File: src/rtl/rr_arbiter_eight.sv
// Round-robin arbiter driving the 3-bit select of mux_eight.
// Grants one requester at a time over a valid/ready handshake.
module rr_arbiter_eight #(
    parameter int N_REQ = 8,
    parameter int SEL_W = 3
) (
    input  logic             clk,
    input  logic             rst_n,
    input  logic [N_REQ-1:0] req,
    input  logic             out_ready,
    output logic [SEL_W-1:0] sel,
    output logic             out_valid,
    output logic [N_REQ-1:0] ack,
    output logic             busy
);

    typedef enum logic {
        IDLE  = 1'b0,
        GRANT = 1'b1
    } state_t;

    state_t           state_q, state_d;
    logic [SEL_W-1:0] sel_q, sel_d;
    logic [SEL_W-1:0] ptr_q, ptr_d;
    logic [SEL_W-1:0] pick;
    logic             found;
    logic [SEL_W-1:0] idx;

    // Find the first set request, searching upward from ptr with wrap.
    always_comb begin
        pick  = ptr_q;
        found = 1'b0;
        idx   = '0;
        for (int i = 0; i < N_REQ; i++) begin
            idx = ptr_q + SEL_W'(i);
            if (!found && req[idx]) begin
                pick  = idx;
                found = 1'b1;
            end
        end
    end

    // Next-state and handshake outputs.
    always_comb begin
        state_d   = state_q;
        sel_d     = sel_q;
        ptr_d     = ptr_q;
        ack       = '0;
        out_valid = 1'b0;
        busy      = 1'b0;
        unique case (state_q)
            IDLE: begin
                if (found) begin
                    sel_d   = pick;
                    state_d = GRANT;
                end
            end
            GRANT: begin
                out_valid = 1'b1;
                busy      = 1'b1;
                if (out_ready) begin
                    // A transfer wins even if the requester withdrew this cycle.
                    ack     = N_REQ'(1) << sel_q;
                    ptr_d   = sel_q + SEL_W'(1);
                    state_d = IDLE;
                end else if (!req[sel_q]) begin
                    state_d = IDLE;
                end
            end
            default: state_d = IDLE;
        endcase
    end

    // State, select and priority pointer registers.
    always_ff @(posedge clk or negedge rst_n) begin
        if (!rst_n) begin
            state_q <= IDLE;
            sel_q   <= '0;
            ptr_q   <= '0;
        end else begin
            state_q <= state_d;
            sel_q   <= sel_d;
            ptr_q   <= ptr_d;
        end
    end

    assign sel = sel_q;

endmodule

File: config.mk
export PLATFORM = ihp-sg13g2
export DESIGN_NAME = rr_arbiter_eight
export DESIGN_NICKNAME = d
export VERILOG_FILES = /design/src/rtl/rr_arbiter_eight.sv
export SDC_FILE = /design/constraint.sdc
export NUM_CORES = 1
export LEC_CHECK = 0
export ABC_AREA = 1
export BUFFER_PORTS_ARGS = -buffer_cell sg13g2_buf_2
export CELL_PAD_IN_SITES_DETAIL_PLACEMENT = 0
export CELL_PAD_IN_SITES_GLOBAL_PLACEMENT = 1
export CORE_UTILIZATION = 40
export DETAILED_ROUTE_END_ITERATION = 16
export PLACE_DENSITY_LB_ADDON = 0.1
export SLEW_MARGIN = 15
export SYNTH_ARGS = -nofsm -noshare
export SYNTH_HDL_FRONTEND = slang
export SYNTH_SLANG_ARGS = --single-unit
File: constraint.sdc
create_clock -name clk -period 1.8 [get_ports clk]
set_clock_uncertainty 0.05 [all_clocks]
set_input_delay 0.18 -clock clk [delete_from_list [all_inputs] [get_ports clk]]
set_output_delay 0.18 -clock clk [all_outputs]
set_load 0.01 [all_outputs]
# Word-level counts from Yosys, hierarchy flattened
# Cells that the tools add are included.
# W data, S select, Z words.
# word_totals
out_inout_bits	13
register_bits	7
word_cells	78
inputBits	11
# op_classes
reduce_logical	16
order_cmp	9
shift	1
addsub	8
bitwise	1
n_mux	40
# op_table
op	n
$lt A3 B4 Y1 const B	9
$bmux W1 S3	9
$mux W1	21
$mux W3	7
$mux W8	2
$add A3 B3 Y3 const B	4
$shl A1 B3 Y8 const A	1
$logic_and A1 B1 Y1	7
$logic_not A1 Y1	7
$add A3 B1 Y3 const B	2
$add A3 B2 Y3 const B	2
$reduce_and A2 Y1	2
$pmux W1 S2	1
$not A1 Y1	1

# Logic depth before layout (Yosys ltp)
# Gate-level depths: netlist of the first run.
# logic_depth
word_depth	26
mapped_depth	17
mapped_depth_nobuf	16

# Worst setup path after synthesis of the first run
# OpenSTA, ideal clock, no wires.
# synth_timing
path_kind	reg-to-reg
startpoint	register ptr_q[0]
endpoint	register sel_q[1] (netlist: sel[1])
setup_time_ns	0.120
required_ns	1.630
synth_period_minus_slack_ns	1.442
n_path_buf	2
path_stages_with_launch	17
arrival_ns	1.272
path_slack_ns	0.358
cell_sequence	dfrbpq_1 -> buf_16 -> buf_16 -> nand2_2 -> nand3_1 -> nand2_1 -> nor2_1 -> nor2_2 -> nand3_1 -> nor3_2 -> nand3_1 -> nand3_1 -> nand2_2 -> nand2_1 -> nand2_1 -> nand3_1 -> nand2_1
# synth_via
elab_chain_len	25
word_cells_on_any_way	53
classes_between	add/sub (7); mux (31); reduce/logical (15)
# synth_rtl
element	line_no	rtl
start, declared	24	logic [SEL_W-1:0] ptr_q, ptr_d;
start signal, assigned	83	ptr_q <= ptr_d;
branches (longest 25 deep; another with $add A3 B1 Y3)	-	
end signal, assigned	82	sel_q <= sel_d;
end, declared	23	logic [SEL_W-1:0] sel_q, sel_d;
# Parallel ways; which one is timed is not known. The select of a mux whose other input is x is not followed.
# A chain may end at the register's enable or synchronous reset.

# Final worst setup path of the first run
# Ends and elaborated chain as after synthesis.

==> results.ini, run 1 <==
[critical_path]
required_ps = 1790
path_class = flip-flop to flip-flop
worstSetupEndpointType = flip-flop
worstSetupStartpointType = flip-flop
critical_path.max_fanout = 8
arrival_ps = 1620

[logic_synthesis]
yosys.area.top_type = nand2_1
synth_cell_types = 26
yosysSeqAreaShare_pct = 18.3
syn_area_um2 = 1870
syn_inst = 186
synth_common_cells = nand2_1 (53), nor2_1 (31), inv_1 (25), nand3_1 (19), a21oi_1 (11)
syn_area_per_cell_um2 = 10.1
synthFlopType = dfrbpq_1
yosysWarningCount = 1
synthTopCellsByArea = nand2_1 (21%), dfrbpq_1 (18%), nor2_1 (12%), nand3_1 (9.2%), inv_1 (7.3%)
ys_ff_latch = 7
yosysMostFrequentCell = nand2_1
synth_top_area_share_pct = 20.6
synth_fp_nets = 197

[placement]
dp.cells = 209
dp_hpwl_mm = 3.53
placed_cell_area_um2 = 1990
gp_congestion = 0.459
io_buffers = 23

[finish]
fill_cells = 305
fin_cells = 221
final_cell_area_um2 = 2130
drive_gt1_share_pct = 21.7
layout.nets = 233
antenna_cells = 0
syn_to_final_growth_pct = 13.8

[cts]
cts_hold_buf = 0
numCtsBuffers = 3
clk_latency_ps = 150
clock_path_buffers = 2
clockRootBuffer = buf_2
cts_tree = built
cts.reportedPaths.clkPinSlew_ps = 50
htreeDepth = 1
cts_sinks = 7

[run]
max_cap_violations = 0

[sta]
worstMarginPinSlew_ps = 183
hold_violations = 0
fanout_violations = 0
setup_viol = 0
drv_slew = 0
period_needed_ps = 1630
max_freq_mhz = 612
fin_crit_sh_pct = 90.8
relSlewSlack_pct = 92.7
hold_ws_ps = 195

[detailed_routing]
drt_iter0_markers = 53
first_pass_iters = 4
wirelength_mm = 4.26
wl_per_cell_um = 19.3
drc = 0
vias_per_cell = 5.52
ant_nets = 0
vias = 1220

[die]
io_pins = 24
start_util_pct = 43.0
die_area_um2 = 10700
core_um2 = 4350
die_height_um = 103
fp.dieW_um = 103
nWellTaps = 0
row_count = 17

[grt]
grt_max_degree = 9
grt.total_usage_pct = 5.60
metal3_usage_pct = 8.93
grt_pass1_wl_mm = 6.86
gr-usage-metal4_pct = 0
grtUsagemetal2_pct = 14.1
grt_pass1_vias = 1213
busiest_layer = Metal2
antenna_found_initial = 0
gr-total-overflow = 0

[outcome]
status = finished, final reports clean

[worst_hold_path]
worstHoldPathType = input pin to flip-flop

==> flip-flops by register name, indices dropped and copies added (netlist names) <==
name / count
state_q: 1
sel: 3
ptr_q: 3
==> cell families (layout without fill, tap and decap cells) <==
| group | count (synthesis) | after routing | synth area share [%] |
|---|---|---|---|
| simple gates | 120 | 120 | 51.5 |
| xor+xnor | 5 | 5 | 3.88 |
| flops | 7 | 7 | 18.3 |
| buf+inv | 31 | 66 | 14.7 |
| compound gates | 23 | 23 | 11.5 |
==> cell usage in the layout, fill, tap and decap left out, drive strengths merged, types with 2 or more instances in the layout <==
cell type,n
inv,28
nor2b,2
nand2b,3
nor2,33
nand2,55
nand4,3
dfrbpq,7
nand3,19
o21ai,10
a21oi,12
nor3,3
xnor2,4
buf,38
==> worst paths after layout <==
kind	from	endpoint	slack, ps	cells after the start
max	ptr_q[0]	sel[1]	170	14
min	out_ready	state_q	200	4
max reg2reg	ptr_q[0]	sel[1]	170	14
min reg2reg	state_q	state_q	340	2
max in group asynchronous	rst_n	ptr_q[0]	1460	1
min in group asynchronous	rst_n	sel[2]	220	1
==> metal layers <==
metal / wire length (um) / part of all wire, %
Metal2: 2290 / 54
Metal3: 1920 / 45
Metal4: 57 / 1.3
Metal5: 0 / 0
==> area by class of cell <==
class / count / area (um2) / share of cell area, %
multi-input cells: 148 / 1280 / 60.0
clock buffers: 3 / 27.2 / 1.28
repair buffers: 35 / 316 / 14.8
flip-flops and latches: 7 / 347 / 16.3
clock inverters: 1 / 5.44 / 0.256
inverters: 27 / 156 / 7.33
==> through the flow <==
stage	TNS, ps	setup slack (ps)	util (%)
after global placement	0	121	45.7
after floorplan	0	358	-
final	0	166	48.9
after CTS	0	59.8	46.4
after global routing	-28.0	-28.0	48.9
after detailed placement	0	71.6	45.7
==> worst max-delay path, stage by stage (launching register included) <==
cell      delay (ps)
dfrbpq_2         250
xor2_1           210
nand2_1          100
nand2_1           60
nor2_2            50
nor2_2            60
nand3_1          160
nor3_2           170
nand3_1          130
nand3_1           70
nand2_2           50
nand2_1           40
nand2_1           50
nand3_1           40
nand2_1           40
==> what timing repair did <==
action / in CTS / in global routing
setup buffers: 0 / 8
gates resized for setup: 0 / 14
endpoints found under the hold margin: 0 / 0
endpoints found under the setup margin: 0 / 4
Power of run 1 is not shown: default switching activity piles up to over one toggle a cycle in this logic, so the estimate is an artifact.
==> inputs of run 2 (changes only) <==
--- a/config.mk
+++ b/config.mk
@@ -6,11 +6,11 @@
 export NUM_CORES = 1
 export LEC_CHECK = 0
 export ABC_AREA = 1
-export BUFFER_PORTS_ARGS = -buffer_cell sg13g2_buf_2
 export CELL_PAD_IN_SITES_DETAIL_PLACEMENT = 0
 export CELL_PAD_IN_SITES_GLOBAL_PLACEMENT = 1
-export CORE_UTILIZATION = 40
+export CORE_UTILIZATION = 45
 export DETAILED_ROUTE_END_ITERATION = 16
+export DONT_BUFFER_PORTS = 1
 export PLACE_DENSITY_LB_ADDON = 0.1
 export SLEW_MARGIN = 15
 export SYNTH_ARGS = -nofsm -noshare
==> run 2 against run 1 <==
Against the previous run:
- sequential cell count is the same
- register-to-register slack lost 20 ps
- critical path depth fell by 1
- design area is 12% lower
==> results.ini, run 2 (synthesized netlist as in run 1, its figures left out) <==
[sta]
fanout_violations = 0  ; unchanged
fin_crit_sh_pct = 92.1  ; +1.3 points
hold_violations = 0  ; unchanged
setup_viol = 0  ; unchanged
relSlewSlack_pct = 92.1  ; -0.57 points
drv_slew = 0  ; unchanged
worstMarginPinSlew_ps = 197  ; +14.3 ps
period_needed_ps = 1660  ; +23.6 ps
max_freq_mhz = 603  ; -1.4%
setup_slack_ps = 142  ; -23.6 ps

[finish]
drive_gt1_share_pct = 9.09  ; -13 points
syn_to_final_growth_pct = 0.679
antenna_cells = 0  ; unchanged
final_cell_mix = nand2_1 (53), nor2_1 (29), inv_1 (26)
fin_cells = 198  ; -10%
layout.nets = 210  ; -9.9%
final_cell_area_um2 = 1880  ; -12%
final_common_cell = nand2_1

[critical_path]
crit_buf_inv = 2  ; +2
path_delay_family = simple AND/OR/NAND/NOR gates
path_cells = buf_1, nand2_1, nand3_1, nand2_1, nor2_1, nor2_2, nand3_1, nor3_2, nand3_1, buf_1, nand4_1, xnor2_1, a21oi_1
arrival_ps = 1640  ; +20 ps
path_class = flip-flop to flip-flop
rrSetupSlack_ps = 140  ; -20 ps
max_stage_delay_ps = 230  ; -20 ps
required_ps = 1790  ; about the same
worstSetupStartpointType = flip-flop
crit_path_top_delay_cell = dfrbpq_2
critical_path.max_fanout = 7  ; -1
cpMostUsedCell = nand3_1
worstSetupEndpointType = flip-flop

[grt]
antenna_found_initial = 0  ; unchanged
grt.total_usage_pct = 6.20  ; +0.60 points
grt_pass1_wl_mm = 6.64  ; -3.3%
grt_pass1_vias = 1131  ; -6.8%
grt_max_degree = 9  ; unchanged
gr-total-overflow = 0  ; unchanged

[die]
die_height_um = 99.5  ; -3.8%
start_util_pct = 48.4  ; +5.4 points
io_pins = 24  ; unchanged
die_area_um2 = 9900  ; -7.4%
nWellTaps = 0  ; unchanged
row_count = 16  ; -1
core_um2 = 3860  ; -11%
fp.dieW_um = 99.5  ; -3.8%

[placement]
io_buffers = 0  ; -100%
dpl_worst_slack_ps = 115  ; +43.5 ps
dp_hpwl_mm = 3.33  ; -5.8%
gp_congestion = 0.443  ; -3.5%
dp.cells = 189  ; -9.6%
placed_cell_area_um2 = 1800  ; -9.4%

[cts]
cts_sinks = 7  ; unchanged
numCtsBuffers = 3  ; unchanged
cts_hold_buf = 0  ; unchanged
clock_path_buffers = 2  ; unchanged
clockRootBuffer = buf_2
cts.reportedPaths.clkPinSlew_ps = 50  ; about the same
clk_latency_ps = 160  ; about the same
cts_tree = built
htreeDepth = 1  ; unchanged

[detailed_routing]
first_pass_iters = 4  ; unchanged
drc = 0  ; unchanged
wl_per_cell_um = 20.4  ; +5.7%
vias_per_cell = 5.82  ; +5.5%
wirelength_mm = 4.04  ; -5.3%
ant_nets = 0  ; unchanged
drt_iter0_markers = 33  ; -38%
vias = 1153  ; -5.5%

[worst_hold_path]
worstHoldPathType = input pin to asynchronous set/reset pin

[run]
max_cap_violations = 0  ; unchanged

[outcome]
status = finished, final reports clean

==> run 2: routing by layer <==
layer   wire length, um  vias to the layer above  part of all wire (%)  global-route usage, %
Metal5                4                        -                 0.099                      0
Metal4               88                        2                   2.2                      0
Metal3             1720                       29                    43                   10.0
Metal2             2230                      508                    55                   15.5
Metal1                -                      614                     -                      -
==> run 2: repair_timing <==
action / 4_1_cts / 5_1_grt
setup endpoints to repair: 0 / 4
resized for setup: 0 / 5
setup buffers: 0 / 5
==> run 2: stage by stage <==
step / utilization [%] / hold WS (ps) / TNS, ps
after floorplan: - / 227 / 0
after global placement: 46.6 / 230 / 0
after detailed placement: 46.6 / 230 / 0
after CTS: 47.5 / 63.2 / 0
after global routing: 48.8 / 46.1 / -2.73
final: 48.8 / 65.6 / 0
==> run 2: cell type report <==
cell class | count | area (um2)
fillers | 266 | 1980
multi-input cells | 148 | 1260
flip-flops and latches | 7 | 347
inverters | 27 | 154
repair buffers | 12 | 90.7
clock buffers | 3 | 27.2
clock inverters | 1 | 5.44
==> run 2: worst reg2reg max path, stage delays in order, from the launching register on <==
cell and delay (ps):
dfrbpq_2 230, buf_1 130, nand2_1 70, nand3_1 80
nand2_1 70, nor2_1 50, nor2_2 130, nand3_1 170
nor3_2 130, nand3_1 130, buf_1 90, nand4_1 50
xnor2_1 100, a21oi_1 70
==> run 2: final timing paths <==
path,cells after the start,start,end
max,13,ptr_q[0],sel[0]
max in group asynchronous,0,rst_n,sel[0]
max reg2reg,13,ptr_q[0],sel[0]
min,0,rst_n,ptr_q[1]
min in group clk,3,out_ready,state_q
min reg2reg,2,ptr_q[1],ptr_q[1]
Power of run 2 is left out for the same reason.
==> inputs of run 3 (changes only) <==
--- a/config.mk
+++ b/config.mk
@@ -11,7 +11,7 @@
 export CORE_UTILIZATION = 45
 export DETAILED_ROUTE_END_ITERATION = 16
 export DONT_BUFFER_PORTS = 1
-export PLACE_DENSITY_LB_ADDON = 0.1
+export PLACE_DENSITY = 0.89
 export SLEW_MARGIN = 15
 export SYNTH_ARGS = -nofsm -noshare
 export SYNTH_HDL_FRONTEND = slang
==> run 3 against run 2 <==
Against the previous run:
- setup slack worse by 19 ps
- final cell count up 2.0%
- first-iteration DRC count rose to 2.6 times the previous value
- highest routed layer unchanged
- sequential share of layout area down 0.47 points
- via count up 3.0%
- register-to-register slack worse by 20 ps
- largest cell class unchanged
- hold slack better by 9.1 ps
- sequential cell count unchanged
- utilization up 1.6 points
==> results.ini, run 3 (synthesized netlist as in run 1, its figures left out) <==
[die]
nWellTaps = 0  ; unchanged
io_pins = 24  ; unchanged
start_util_pct = 48.4  ; unchanged
die_area_um2 = 9900  ; unchanged
core_um2 = 3860  ; unchanged
row_count = 16  ; unchanged
fp.dieW_um = 99.5  ; unchanged
die_height_um = 99.5  ; unchanged

[detailed_routing]
drt_iter0_markers = 86  ; +160%
wl_per_cell_um = 20.9  ; +2.2%
ant_nets = 0  ; unchanged
vias_per_cell = 5.88  ; +1.0%
vias = 1188  ; +3.0%
wirelength_mm = 4.21  ; +4.3%
first_pass_iters = 4  ; unchanged
drc = 0  ; unchanged

[cts]
clockRootBuffer = buf_2
clk_latency_ps = 150  ; about the same
cts_hold_buf = 0  ; unchanged
numCtsBuffers = 3  ; unchanged
cts_sinks = 7  ; unchanged
cts_tree = built
cts.reportedPaths.clkPinSlew_ps = 50  ; about the same
clock_path_buffers = 2  ; unchanged
htreeDepth = 1  ; unchanged

[placement]
dp.cells = 187  ; -1.1%
gp_congestion = 0.443  ; about the same
io_buffers = 0  ; unchanged
dp_hpwl_mm = 3.32  ; -0.35%

[grt]
grtUsagemetal2_pct = 16.1  ; +0.61 points
gr-total-overflow = 0  ; unchanged
grt_pass1_vias = 1118  ; -1.1%
metal3_usage_pct = 9.00  ; -0.99 points
grt_pass1_wl_mm = 6.68  ; +0.65%
busiest_layer = Metal2
gr-usage-metal4_pct = 0  ; unchanged
antenna_found_initial = 0  ; unchanged
grt_max_degree = 9  ; unchanged
grt.total_usage_pct = 6.05  ; -0.15 points

[critical_path]
arrival_ps = 1660  ; +20 ps
path_class = flip-flop to flip-flop
worstSetupStartpointType = flip-flop
crit_start = ptr_q[0]
worstSetupEndpointType = flip-flop
critical_path.max_fanout = 6  ; -1
required_ps = 1780  ; about the same
r2r_start = ptr_q[0]

[sta]
relSlewSlack_pct = 91.8  ; -0.35 points
setup_viol = 0  ; unchanged
tns_ps = 0  ; unchanged
hold_ws_ps = 74.7  ; +9.10 ps
worstMarginPinSlew_ps = 206  ; +8.66 ps
max_freq_mhz = 596  ; -1.1%
drv_slew = 0  ; unchanged
fin_crit_sh_pct = 93.1  ; +1.1 points
period_needed_ps = 1680  ; +19.1 ps
hold_violations = 0  ; unchanged
fanout_violations = 0  ; unchanged

[finish]
layout.nets = 214  ; +1.9%
fill_cells = 259  ; -2.6%
utilization_pct = 50.3  ; +1.6 points
final_cell_mix = nand2_1 (46), nor2_1 (31), inv_1 (25)
syn_to_final_growth_pct = 3.88
final_common_cell = nand2_1
antenna_cells = 0  ; unchanged
drive_gt1_share_pct = 13.4  ; +4.3 points
fin_cells = 202  ; +2.0%

[run]
max_cap_violations = 0  ; unchanged

[outcome]
status = finished, final reports clean

[worst_hold_path]
worstHoldPathType = input pin to asynchronous set/reset pin

-- run 3: worst paths after layout --
| check | to | slack (ps) | cells after the start |
|---|---|---|---|
| max in group asynchronous | sel[1] | 1600 | 0 |
| worst min register to register | ptr_q[2] | 340 | 2 |
| worst min-delay path | sel[2] | 70 | 0 |
| worst max-delay path | sel[1] | 120 | 14 |
| min in group clk | state_q | 130 | 3 |
| worst max register to register | sel[1] | 120 | 14 |
-- run 3: critical path, cell delays in order, from the launching register on --
cell and delay (ps):
dfrbpq_2 220, buf_2 120, nand2_1 60, nand3_1 120, nand2_2 70, nor2_1 60
nor2_2 110, nand3_1 170, nor3_2 170, nand3_1 130, nand3_1 70, nand2_2 50
nand3_1 40, nand3_1 80, nand2_1 40
-- run 3: per-layer routing --
| layer | wire, um | vias up |
|---|---|---|
| Metal5 | 2 | - |
| Metal4 | 192 | 2 |
| Metal3 | 1690 | 53 |
| Metal2 | 2320 | 513 |
| Metal1 | - | 620 |
-- run 3: repair_timing --
item / in CTS / in global routing
setup buffers: 0 / 11
resized for setup: 0 / 15
setup endpoints to repair: 0 / 4
-- run 3: final cells by class --
cell class                 count  area (um2)  area share (%)
inverter                      27         156            8.03
timing repair buffer          16         129            6.63
clock inverter                 1        5.44           0.280
clock buffer                   3        27.2            1.40
sequential                     7         348            17.9
multi-input combinational    148        1280            65.7
-- run 3: through the flow --
| step | area, um2 | worst slack [ps] |
|---|---|---|
| floorplan | 1870 | 358 |
| global placement | 1790 | 153 |
| detailed placement | 1790 | 112 |
| CTS | 1820 | 98.2 |
| global route | 1940 | -35.8 |
| finish | 1940 | 123 |
Power of run 3 is left out for the same reason.
